$ cat config.mk
export PLATFORM = asap7
export DESIGN_NAME = mysystem_start_sequencer_flat
export DESIGN_NICKNAME = d
export VERILOG_FILES = /design/src/rtl/mysystem_start_pkg.sv /design/src/rtl/mysystem_start_sequencer_if.sv /design/src/rtl/mysystem_rr_arbiter.sv /design/src/rtl/mysystem_start_sequencer.sv /design/src/flat_wrapper.sv
export SDC_FILE = /design/constraint.sdc
export NUM_CORES = 1
export LEC_CHECK = 0
export ABC_AREA = 1
export ABC_CLOCK_PERIOD_IN_PS = 479
export BUFFER_PORTS_ARGS = -buffer_cell BUFx2_ASAP7_75t_R
export CAP_MARGIN = 20
export CORE_UTILIZATION = 54
export CORNER = BC
export CTS_BUF_LIST = BUFx2_ASAP7_75t_R
export DETAILED_ROUTE_END_ITERATION = 12
export PLACE_DENSITY = 0.89
export SETUP_SLACK_MARGIN = 2.0
export SYNTH_ARGS = -nofsm -noshare
export SYNTH_HDL_FRONTEND = slang
export SYNTH_SLANG_ARGS = --single-unit
$ cat constraint.sdc
# times in ps, capacitances in fF
create_clock -name clk -period 479 [get_ports clk]
set_input_delay 0 -clock clk [delete_from_list [all_inputs] [get_ports clk]]
set_output_delay 0 -clock clk [all_outputs]
set_load 1 [all_outputs]
$ cat src/rtl/mysystem_start_pkg.sv
// Shared types and PIO register map for the start sequencer.
package mysystem_start_pkg;

  typedef enum logic [2:0] {
    IDLE  = 3'd0,
    SET   = 3'd1,
    RUN   = 3'd2,
    CLR   = 3'd3,
    DRAIN = 3'd4
  } state_t;

  // PIO s1 register offsets: data, bit-set, bit-clear.
  localparam logic [2:0] PIO_ADDR_DATA = 3'd0;
  localparam logic [2:0] PIO_ADDR_SET  = 3'd4;
  localparam logic [2:0] PIO_ADDR_CLR  = 3'd5;

endpackage

$ cat src/rtl/mysystem_start_sequencer_if.sv
// Requester handshake plus Avalon-MM PIO master bus of the start sequencer.
// master = sequencer side, slave = requesters / accelerator / PIO side.
interface mysystem_start_sequencer_if #(
  parameter int NUM_REQ = 4
);
  logic [NUM_REQ-1:0] req;
  logic [NUM_REQ-1:0] grant;
  logic [NUM_REQ-1:0] done_pulse;
  logic               busy;
  logic               accel_done;
  logic               err_clr;
  logic               timeout_err;
  logic [2:0]         m_address;
  logic               m_chipselect;
  logic               m_write_n;
  logic [31:0]        m_writedata;

  modport master (
    input  req, accel_done, err_clr,
    output grant, done_pulse, busy, timeout_err,
    output m_address, m_chipselect, m_write_n, m_writedata
  );

  modport slave (
    output req, accel_done, err_clr,
    input  grant, done_pulse, busy, timeout_err,
    input  m_address, m_chipselect, m_write_n, m_writedata
  );
endinterface

$ cat src/rtl/mysystem_rr_arbiter.sv
// Combinational round-robin pick: first set request at or after the pointer.
module mysystem_rr_arbiter #(
  parameter  int NUM_REQ = 4,
  localparam int PW      = $clog2(NUM_REQ)
) (
  input  logic [NUM_REQ-1:0] i_req,
  input  logic [PW-1:0]      i_ptr,
  output logic [NUM_REQ-1:0] o_gnt,
  output logic [PW-1:0]      o_idx,
  output logic               o_valid
);

  // Scan NUM_REQ positions starting at the pointer, wrapping; first hit wins.
  always_comb begin
    o_gnt   = '0;
    o_idx   = '0;
    o_valid = 1'b0;
    for (int k = 0; k < NUM_REQ; k++) begin
      if (!o_valid && i_req[(int'(i_ptr) + k) % NUM_REQ]) begin
        o_valid = 1'b1;
        o_idx   = PW'((int'(i_ptr) + k) % NUM_REQ);
        o_gnt[(int'(i_ptr) + k) % NUM_REQ] = 1'b1;
      end
    end
  end

endmodule

$ cat src/rtl/mysystem_start_sequencer.sv
// Shares one start PIO / accelerator among NUM_REQ requesters:
// arbitrate, write bit-set, wait for accel done (or timeout), write bit-clear.
module mysystem_start_sequencer
  import mysystem_start_pkg::*;
#(
  parameter int          NUM_REQ        = 4,
  parameter logic [31:0] START_MASK     = 32'h1,
  parameter int          TIMEOUT_CYCLES = 1024
) (
  input logic                  clk,
  input logic                  reset,
  mysystem_start_sequencer_if.master bus
);

  localparam int PW = $clog2(NUM_REQ);
  // Timer must hold TIMEOUT_CYCLES; keep at least one bit when timeout is disabled.
  localparam int TW = (TIMEOUT_CYCLES > 0) ? $clog2(TIMEOUT_CYCLES + 1) : 1;
  localparam logic [TW-1:0] TMO_LAST = TW'((TIMEOUT_CYCLES > 0) ? TIMEOUT_CYCLES - 1 : 0);

  state_t             r_state;
  logic [PW-1:0]      r_ptr;
  logic [NUM_REQ-1:0] r_grant;
  logic [NUM_REQ-1:0] r_done;
  logic               r_busy;
  logic               r_terr;
  logic               r_cs;
  logic               r_wn;
  logic [2:0]         r_addr;
  logic [31:0]        r_wd;
  logic [TW-1:0]      r_timer;

  logic [NUM_REQ-1:0] w_arb_gnt;
  logic [PW-1:0]      w_arb_idx;
  logic               w_arb_vld;
  logic [PW-1:0]      w_ptr_nxt;
  logic               w_tmo_fire;

  mysystem_rr_arbiter #(.NUM_REQ(NUM_REQ)) u_arb (
    .i_req   (bus.req),
    .i_ptr   (r_ptr),
    .o_gnt   (w_arb_gnt),
    .o_idx   (w_arb_idx),
    .o_valid (w_arb_vld)
  );

  assign w_ptr_nxt  = (w_arb_idx == PW'(NUM_REQ - 1)) ? '0 : w_arb_idx + 1'b1;
  // Done takes priority over a coincident timeout.
  assign w_tmo_fire = (TIMEOUT_CYCLES != 0) && (r_state == RUN) &&
                      !bus.accel_done && (r_timer == TMO_LAST);

  // FSM, timer and registered Avalon write strobes; bus writes occur only in SET and CLR.
  always_ff @(posedge clk or posedge reset) begin
    if (reset) begin
      r_state <= IDLE;
      r_ptr   <= '0;
      r_grant <= '0;
      r_done  <= '0;
      r_busy  <= 1'b0;
      r_terr  <= 1'b0;
      r_cs    <= 1'b0;
      r_wn    <= 1'b1;
      r_addr  <= PIO_ADDR_DATA;
      r_wd    <= '0;
      r_timer <= '0;
    end else begin
      r_done <= '0;
      r_cs   <= 1'b0;
      r_wn   <= 1'b1;
      case (r_state)
        IDLE: if (w_arb_vld) begin
          r_grant <= w_arb_gnt;
          r_ptr   <= w_ptr_nxt;
          r_busy  <= 1'b1;
          r_cs    <= 1'b1;
          r_wn    <= 1'b0;
          r_addr  <= PIO_ADDR_SET;
          r_wd    <= START_MASK;
          r_state <= SET;
        end
        SET: begin
          r_timer <= '0;
          r_state <= RUN;
        end
        RUN: begin
          if (bus.accel_done || w_tmo_fire) begin
            r_done  <= bus.accel_done ? r_grant : '0;
            r_cs    <= 1'b1;
            r_wn    <= 1'b0;
            r_addr  <= PIO_ADDR_CLR;
            r_wd    <= START_MASK;
            r_state <= CLR;
          end else if (r_timer != '1) begin
            r_timer <= r_timer + 1'b1;
          end
        end
        CLR: r_state <= DRAIN;
        DRAIN: if (!bus.accel_done) begin
          r_grant <= '0;
          r_busy  <= 1'b0;
          r_state <= IDLE;
        end
        default: r_state <= IDLE;
      endcase
      // Sticky error: a new timeout beats a simultaneous clear.
      if (w_tmo_fire)       r_terr <= 1'b1;
      else if (bus.err_clr) r_terr <= 1'b0;
    end
  end

  assign bus.grant        = r_grant;
  assign bus.done_pulse   = r_done;
  assign bus.busy         = r_busy;
  assign bus.timeout_err  = r_terr;
  assign bus.m_chipselect = r_cs;
  assign bus.m_write_n    = r_wn;
  assign bus.m_address    = r_addr;
  assign bus.m_writedata  = r_wd;

endmodule
$ cat src/flat_wrapper.sv
// flat-port wrapper written by rule: the top's interface ports become plain ports
module mysystem_start_sequencer_flat import mysystem_start_pkg::*;
#(
  parameter int          NUM_REQ        = 4,
  parameter logic [31:0] START_MASK     = 32'h1,
  parameter int          TIMEOUT_CYCLES = 1024
)
  (clk, reset, bus_req, bus_accel_done, bus_err_clr, bus_grant, bus_done_pulse, bus_busy, bus_timeout_err, bus_m_address, bus_m_chipselect, bus_m_write_n, bus_m_writedata);
  mysystem_start_sequencer_if #(.NUM_REQ(NUM_REQ)) bus_i ();
  input logic clk;
  input logic reset;
  input wire logic [$bits(bus_i.req)-1:0] bus_req;
  input wire logic [$bits(bus_i.accel_done)-1:0] bus_accel_done;
  input wire logic [$bits(bus_i.err_clr)-1:0] bus_err_clr;
  output wire logic [$bits(bus_i.grant)-1:0] bus_grant;
  output wire logic [$bits(bus_i.done_pulse)-1:0] bus_done_pulse;
  output wire logic [$bits(bus_i.busy)-1:0] bus_busy;
  output wire logic [$bits(bus_i.timeout_err)-1:0] bus_timeout_err;
  output wire logic [$bits(bus_i.m_address)-1:0] bus_m_address;
  output wire logic [$bits(bus_i.m_chipselect)-1:0] bus_m_chipselect;
  output wire logic [$bits(bus_i.m_write_n)-1:0] bus_m_write_n;
  output wire logic [$bits(bus_i.m_writedata)-1:0] bus_m_writedata;
  assign bus_i.req = bus_req;
  assign bus_i.accel_done = bus_accel_done;
  assign bus_i.err_clr = bus_err_clr;
  assign bus_grant = bus_i.grant;
  assign bus_done_pulse = bus_i.done_pulse;
  assign bus_busy = bus_i.busy;
  assign bus_timeout_err = bus_i.timeout_err;
  assign bus_m_address = bus_i.m_address;
  assign bus_m_chipselect = bus_i.m_chipselect;
  assign bus_m_write_n = bus_i.m_write_n;
  assign bus_m_writedata = bus_i.m_writedata;
  mysystem_start_sequencer #(.NUM_REQ(NUM_REQ), .START_MASK(START_MASK), .TIMEOUT_CYCLES(TIMEOUT_CYCLES)) u_core (.clk(clk), .reset(reset), .bus(bus_i));
endmodule
Word level (Yosys, flattened, before mapping):

Index checks and enable logic that the tools add are counted.

* latch bits: 0
* memory bits (writable): 0
* flip-flop bits (word level): 63
* memories kept: 0
* ROM bits: 0
* input port bits: 8
* output and inout port bits: 47
* logic and storage cells: 131

* bitwise logic cells: 6
* multiply operators: 0
* div/mod/pow operators: 0
* muxes and demuxes: 61
* reductions and logical operators: 28
* shift-type cells: 0
* equality and inequality tests: 12
* $lt $le $gt $ge: 8
* add/sub/neg operators: 5

Operators by type and width (count)
* $mux W32: 2
* $pmux W32 S2: 1
* $mux W4: 8
* $mux W1: 23
* $mux W11: 2
* $pmux W11 S2: 1
* $mux W3: 5
* $pmux W3 S5: 1
* $lt A3 B4 Y1 const B: 3
* $or A4 B4 Y4: 3
* $reduce_and A3 Y1: 4
* $add A11 B1 Y11 const B: 1
* $eq A11 B10 Y1 const B: 1
* $ne A11 B11 Y1 const B: 1
* $mux W2: 5
* $ne A2 B2 Y1 const B: 5
* $ge A3 B1 Y1 const B: 3
* $logic_and A1 B1 Y1: 9
* $bmux W1 S2: 4
* $demux W1 S2: 4
* $pmux W4 S2: 1
* $reduce_bool A2 Y1: 4
* $eq A3 B2 Y1 const B: 2
* $pmux W1 S2: 3
* other kinds (14): 24

Logic depth before layout (Yosys ltp):

Gate-level depths: netlist of the first run.

* depth in word-level cells: 16
* mapped depth: 12

Hierarchy:

Synthesis of the first run repeated with hierarchy kept, for this count alone.

* cells, all modules: 316
* area, all modules: 39.497 um2

By module, submodules not included
* mysystem_start_sequencer: area an instance 30.866 um2, cells each 239, times used 1
* mysystem_rr_arbiter: area an instance 8.631 um2, cells each 77, times used 1

Least setup slack after synthesis of the first run:

OpenSTA, ideal clock, no wires.

* path kind: register to register
* from: register u_core.r_timer[0]
* to: register u_core.r_timer[7]
* path buffers: 1
* stages on the path, launching flop included: 11
* library setup time: 15.4 ps
* setup slack: 244.8 ps
* arrival: 218.8 ps
* path through: DFFASRHQNx1 NOR2x2 AND2x4 NAND2x2 NOR2x2 NAND3x1 OAI21x1 NOR2x2 BUFx12f NAND2x2 OAI21x1

* word-level cells in the longest chain between the ends: 5
* elaborated cells on any way between the ends: 11

RTL lines
* start, declared: RTL line mysystem_start_sequencer.sv:30 `logic [TW-1:0] r_timer;`
* start signal, assigned: RTL line mysystem_start_sequencer.sv:93 `r_timer <= r_timer + 1'b1;`
* branches (longest 5 deep; another with $add A11 B1 Y11)

Parallel ways; which one is timed is not known. The select of a mux whose other input is x is not followed.
A chain may end at the register's enable or synchronous reset.

Worst setup path in the final report of the first run:

* from: register u_core.r_ptr[0]
* to: register u_core.r_grant[1], in the netlist u_core.bus.grant[1]

* word-level cells in the longest chain between the ends: 15
* elaborated cells on any way between the ends: 61

RTL lines
* start, declared: RTL line mysystem_start_sequencer.sv:21 `logic [PW-1:0] r_ptr;`
* start signal, assigned: RTL line mysystem_start_sequencer.sv:72 `r_ptr <= w_ptr_nxt;`
* $add A2 B1 Y2: RTL line mysystem_rr_arbiter.sv:19, mysystem_rr_arbiter.sv:22
* $reduce_or A2 Y1 (no line)
* $and A1 B1 Y1 (no line)
* $lt A3 B4 Y1 (implied by the code) / $ge A3 B1 Y1 (equally long branches): RTL line mysystem_rr_arbiter.sv:22 `o_gnt[(int'(i_ptr) + k) % NUM_REQ] = 1'b1;`
* $logic_and A1 B1 Y1 (implied by the code): RTL line mysystem_rr_arbiter.sv:22
* $mux W1 (implied by the code): RTL line mysystem_rr_arbiter.sv:22
* $demux W1 S2: RTL line mysystem_rr_arbiter.sv:22
* $or A4 B4 Y4 (no line)
* $mux W4: RTL line mysystem_rr_arbiter.sv:19 `if (!o_valid && i_req[(int'(i_ptr) + k) % NUM_REQ]) begin`
* $or A4 B4 Y4 (no line)
* $mux W4: RTL line mysystem_rr_arbiter.sv:19
* $or A4 B4 Y4 (no line)
* $mux W4: RTL line mysystem_rr_arbiter.sv:19
* $mux W4: RTL line mysystem_start_sequencer.sv:70 `IDLE: if (w_arb_vld) begin`
* $pmux W4 S2: RTL line mysystem_start_sequencer.sv:69 `case (r_state)`
* end signal, assigned: RTL line mysystem_start_sequencer.sv:71 `r_grant <= w_arb_gnt;`
* end, declared: RTL line mysystem_start_sequencer.sv:22 `logic [NUM_REQ-1:0] r_grant;`

Parallel ways exist; a longest one is shown, timed or not. The select of a mux whose other input is x is not followed.

==> metrics, run 1 <==
Critical Path RT 502 ps; Max-Slew Margin vs Limit 0.415; WP data arrival 312 ps; DRC violation count after routing 0; Core Footprint 61.7 um2; PostCTS Resize Cnt 0; Psw 0.302 mW; RSZ-0062 raised after global routing false; most common library cells after synthesis NAND2x1_ASAP7_75t_R, INVx1_ASAP7_75t_R, BUFx2_ASAP7_75t_R; highest ir drop seen on vdd roughly 3.4 mV; Synth area leader DFFASRHQNx1_ASAP7_75t_R; die width 9.93 um; synth-to-layout area growth 11.1%; critical path buffer and inverter count 1; total via count in the routed design 2262; Worst R2R Setup Slack 190 ps; final HPWL from detailed placement between 400 and 500 um; post-route insts no fill about 400; transition time at the pin with the least slew margin between 150 and 200 ps; fraction of final layout cells with drive strength greater than 1 0.186; cells traversed along the worst timing path INVx3 > NOR2x1 > OAI21x1 > AOI21x1 > NAND2x1 > OAI21x1 > AND2x2 > AOI21x1; Tcrit/Tclk final 0.603; first-pass GRT wire length 895 um; peak per-stage delay on the critical path 93 ps; leakage power total around 18 nW; final sum of negative setup slack 0 ps; Max Clk Rate 3460 MHz; CP endpoint kind flip-flop; worst hold path type in -> async; global-route usage over all layers 0.0689; final setup margin roughly 190 ps; M3 Routed Length 274 um; areal power density over the cells 14600 mW/mm2; category of cells accounting for the largest share of critical-path delay flip-flops; count of nets left with antenna violations after detail routing 0; fraction of power consumed by sequential logic 0.260; dominant synthesized flop cell DFFASRHQNx1_ASAP7_75t_R; Layout Cell Area excl Fill between 30 and 40 um2; pin count of the biggest net entering global routing 31; Synth Register Bits 30; crit path max fanout 16; Internal Pwr Total 0.251 mW; Worst setup SP type flip-flop; Via-to-Cell Ratio 5.61; routed length on M2 175 um; number of pins with negative max-slew slack in the final report 0; Avg Inst Size Synth 0.118 um2; combinational cell fraction of total power 0.647; Yosys top cell area share 0.334; number of sinks driven by the clock tree 30; number of endpoints with negative hold slack in the final report 0; post-synth design cell area 34.0 um2; gate count of the mapped netlist 288; clock tree from TritonCTS done; Max Buffers Root-to-Sink 2; post-CTS clock slew at the launch and capture registers of the worst setup and hold paths 22 ps; number of DRC violations after detailed-routing iteration 0 28; input/output buffers 22; number of diodes added for antenna fixing 0; Clock Skews 4.13 ps; routed len/inst 1.32 um; endpoints failing setup 0; number of placed cells counting well taps about 390; outcome complete, no violations; starting utilization of the core area 0.551; via count of the first global-routing pass 2208; setup slack after placement 197 ps; total cell area at the placement stage approximately 37 um2; clock network power share 0.093; Max-Cap Viols 0; crit path time final 289 ps; max layer used M5; DIE HEIGHT 9.93 um; number of buffers added by the clock tree synthesis step 5; Critical Path Slowest Stage Cell DFFASRHQNx1_ASAP7_75t_R; global route overflow 0; count leader, synth NAND2x1_ASAP7_75t_R; I/O pins between 50 and 60; die area a little under 100 um2; clock insertion delay at the later pin of the skew report approximately 38 ps; total number of yosys warnings 1; Final Routed Wirelength 533 um; root cell of the clock tree BUFx2_ASAP7_75t_R; total iterations of the first detailed-routing run 2; portion of the post-synthesis area used by sequential elements 0.334; length of routed M4 wiring between 50 and 60 um; # H-tree levels 2; WHS between 5 and 6 ps; count of cell types in the netlist 30; routability congestion estimate 0.534; standard-cell row count 29; critical path class reg -> reg; post-CTS setup buffers 0; number of nets in the finished design ~350; async set-or-reset flop fraction in the synthesized netlist 1.00; cells taking the most area after synthesis DFFASRHQNx1_ASAP7_75t_R, NAND2x1_ASAP7_75t_R, OAI21x1_ASAP7_75t_R; sw frac 0.546
[worst paths after layout]
kind	start	end	depth (start not counted)
worst max-delay path	u_core.r_ptr[0]	u_core.bus.grant[1]	8
worst min-delay path	reset	u_core.bus.grant[3]	2
worst max register to register	u_core.r_ptr[0]	u_core.bus.grant[1]	8
worst min register to register	u_core.r_timer[2]	u_core.r_timer[2]	1
max in group asynchronous	reset	u_core.bus.m_write_n	2
min in group clk	bus_req[0]	u_core.r_ptr[0]	7
[power by group through the flow]
stage	clock network, mW	logic [mW]	registers [mW]
floorplan	0	0.359	0.127
global placement	0	0.352	0.145
CTS	0.0523	0.358	0.143
global route	0.0554	0.375	0.145
detailed placement	0	0.357	0.146
finish	0.0515	0.357	0.144
[logic make-up (layout without fill, tap and decap cells)]
family,after synthesis,in the layout,synth area share
and+or+nand+nor,121,121,0.336
DFF,30,30,0.334
other,2,62,0.00257
buffers and inverters,83,80,0.152
xor gates and xnor gates,2,2,0.00943
AOI/OAI and AO/OA,50,50,0.166
[state kept, by name, indices dropped and copies added (netlist names), 2 cells and up]
signal and flops:
u_core.r_timer 11, u_core.r_state 3, u_core.bus.done_pulse 4, u_core.r_ptr 2
u_core.bus.grant 4, u_core.bus.m_address 2
[metrics by stage]
step	power [mW]	util
after floorplan	0.487	-
after global placement	0.497	0.595
after detailed placement	0.503	0.595
after CTS	0.554	0.612
after global routing	0.575	0.612
final	0.553	0.612
[worst register-to-register path: stages, from the launching register on]
cell and delay (ps):
DFFASRHQNx1_ASAP7_75t_R 93, INVx3_ASAP7_75t_R 37, NOR2x1_ASAP7_75t_R 20, OAI21x1_ASAP7_75t_R 20
AOI21x1_ASAP7_75t_R 22, NAND2x1_ASAP7_75t_R 25, OAI21x1_ASAP7_75t_R 25, AND2x2_ASAP7_75t_R 25
AOI21x1_ASAP7_75t_R 9
[cell type report]
cell class	instances	area [um2]
sequential	30	11.4
tap	58	1.69
clock inverter	3	0.204
multi-input combinational	173	17.4
fill	358	24.0
tie	62	2.71
timing repair buffer	28	2.04
clock buffer	5	0.365
inverter	44	2.00
[cells in the final DEF (no fill, tap or decap), drive strengths merged, types with 5 or more instances in the layout]
cell type / count
AND2: 10
AND3: 20
AO21: 5
AOI21: 12
BUF: 33
DFFASRHQN: 30
INV: 47
NAND2: 58
NOR2: 25
OAI21: 27
TIEHI: 30
TIELO: 32
[timing repair]
action,in CTS,in global routing
hold endpoints to repair,8,0
hold buffers,6,0
setup endpoints to repair,0,0
[layer usage]
metal  track usage  vias up
M7               0        -
M6               0        0
M5          0.0319        0
M4          0.0240       36
M3           0.151      131
M2           0.128     1181
M1               -      914
No activity file was read; power rests on OpenSTA's default activity.
==> run 2, diff against run 1 <==
--- a/config.mk
+++ b/config.mk
@@ -6,7 +6,7 @@
 export NUM_CORES = 1
 export LEC_CHECK = 0
 export ABC_AREA = 1
-export ABC_CLOCK_PERIOD_IN_PS = 479
+export ABC_CLOCK_PERIOD_IN_PS = 280
 export BUFFER_PORTS_ARGS = -buffer_cell BUFx2_ASAP7_75t_R
 export CAP_MARGIN = 20
 export CORE_UTILIZATION = 54
==> constraint.sdc (replaced) <==
# times in ps, capacitances in fF
create_clock -name clk -period 280 [get_ports clk]
set_input_delay 0 -clock clk [delete_from_list [all_inputs] [get_ports clk]]
set_output_delay 0 -clock clk [all_outputs]
set_load 1 [all_outputs]
==> metrics, run 2 (synthesis results as in run 1) <==
transition time at the pin with the least slew margin about 120 ps; WP data arrival slightly below 300 ps; crit path time final 261 ps; cells traversed along the worst timing path INVx1 > AND3x2 > INVx1 > AOI21x1 > NOR2x2 > NAND2x1 > OAI21x1; number of DRC violations after detailed-routing iteration 0 27; total cell area at the placement stage 37.1 um2; input/output buffers 22; length of routed M4 wiring ~46 um; most used cell, CP INVx1_ASAP7_75t_R; critical path class reg -> reg; Via-to-Cell Ratio between 5 and 6; synth-to-layout area growth 12.3%; routed len/inst 1.32 um; Max Clk Rate 3840 MHz; standard-cell row count 29; Layout Cell Area excl Fill 38.2 um2; Worst setup SP type flip-flop; RSZ-0062 raised after global routing false; root cell of the clock tree BUFx2_ASAP7_75t_R; number of diodes added for antenna fixing 0; worst hold path type in -> async; critical path buffer and inverter count 2; WHS 0.567 ps; Tcrit/Tclk final 0.930; DRC violation count after routing 0; global-route usage over all layers 0.0730; number of nets in the finished design 357; count of nets left with antenna violations after detail routing 0; # H-tree levels 2; number of sinks driven by the clock tree 30; total iterations of the first detailed-routing run 2; areal power density over the cells 24900 mW/mm2; Max-Slew Margin vs Limit 0.619; Max Buffers Root-to-Sink 2; Critical Path RT just over 300 ps; highest ir drop seen on vdd 5.73 mV; crit path max fanout 19; die width 9.93 um; die area just under 100 um2; number of flip-flops in the largest register 11; number of buffers added by the clock tree synthesis step 5; most frequent cells in the layout NAND2x1_ASAP7_75t_R, INVx1_ASAP7_75t_R, BUFx2_ASAP7_75t_R; most common cell after layout, fill and taps aside NAND2x1_ASAP7_75t_R; fraction of final layout cells with drive strength greater than 1 0.197; Top reg by flops u_core.r_timer; Power Total 0.950 mW; DIE HEIGHT 9.93 um; post-CTS clock slew at the launch and capture registers of the worst setup and hold paths 23 ps; Final Routed Wirelength between 500 and 600 um; peak per-stage delay on the critical path between 50 and 60 ps; final sum of negative setup slack 0 ps; endpoints failing setup 0; post-CTS setup buffers 0; Critical Path Slowest Stage Cell DFFASRHQNx1_ASAP7_75t_R; Max-Cap Viols 0; number of endpoints with negative hold slack in the final report 0; pin count of the biggest net entering global routing 20; clock tree from TritonCTS done; global route overflow 0; Core Footprint 61.7 um2; I/O pins 55; Layout Utilization 0.618; via count of the first global-routing pass 2272; M3 Routed Length between 200 and 300 um; routed length on M2 183 um; total via count in the routed design 2281; CP endpoint kind flip-flop; leakage power total 18.4 nW; clock insertion delay at the later pin of the skew report roughly 37 ps; routability congestion estimate 0.514; final HPWL from detailed placement 450 um; outcome complete, no violations; first-pass GRT wire length 958 um; filler cell count in the final layout 357; Clock Skews about 3.4 ps; starting utilization of the core area 0.551; number of pins with negative max-slew slack in the final report 0; category of cells accounting for the largest share of critical-path delay simple AND/OR/NAND/NOR gates
run 2: changes by cell type in the layout (fill, tap and decap cells not counted):
cell	delta
BUFx2_ASAP7_75t_R	+1
BUFx3_ASAP7_75t_R	+4
INVx3_ASAP7_75t_R	+1
INVx4_ASAP7_75t_R	-1
run 2: area by class of cell:
cell class              instances  area [um2]  share of cell area
flip-flops and latches         30        11.4               0.298
clock inverters                 3       0.190             0.00497
well taps                      58        1.69              0.0443
tie cells                      62        2.71              0.0710
repair buffers                 33        2.46              0.0646
inverters                      44        2.00              0.0523
multi-input cells             173        17.4               0.455
clock buffers                   5       0.365             0.00955
run 2: per-layer routing:
| metal | GRT usage | up-vias | share of wire |
|---|---|---|---|
| M1 | - | 924 | - |
| M2 | 0.152 | 1201 | 0.34 |
| M3 | 0.150 | 121 | 0.51 |
| M4 | 0.0232 | 35 | 0.085 |
| M5 | 0.0302 | 0 | 0.058 |
| M6 | 0 | 0 | 0 |
| M7 | 0 | - | 0 |
run 2: tightest hold or removal path: stages:
cell and delay [ps]:
BUFx2_ASAP7_75t_R 10, BUFx2_ASAP7_75t_R 12, INVx1_ASAP7_75t_R 45
run 2: path summary, 6_finish.rpt:
check,startpoint,to,slack (ps),cells after the start
setup / recovery,u_core.r_state[1],u_core.r_timer[2],19,7
hold / removal,reset,u_core.bus.done_pulse[2],0.6,3
setup reg to reg,u_core.r_state[1],u_core.r_timer[2],19,7
hold reg to reg,u_core.r_timer[3],u_core.r_timer[3],38,1
max in group asynchronous,reset,u_core.r_timer[8],218,4
min in group clk,bus_req[0],u_core.bus.grant[0],7,7
run 2: stage by stage:
| stage | worst slack (ps) | cells |
|---|---|---|
| finish | 19.5 | 408 |
| global route | 6.54 | 408 |
| CTS | 22.9 | 408 |
| detailed placement | 27.2 | 393 |
| global placement | 32.7 | 393 |
| floorplan | 45.8 | 348 |
run 2: where the power goes:
part	switching [mW]	leakage [nW]	internal, mW
clock network	0.0582	0.332	0.0283
registers	0.0376	3.25	0.188
logic	0.419	14.8	0.219
run 2: what timing repair did:
action	in CTS	in global routing
setup endpoints to repair	0	0
gates resized for setup	0	0
hold buffers	7	0
endpoints found under the hold margin	25	0
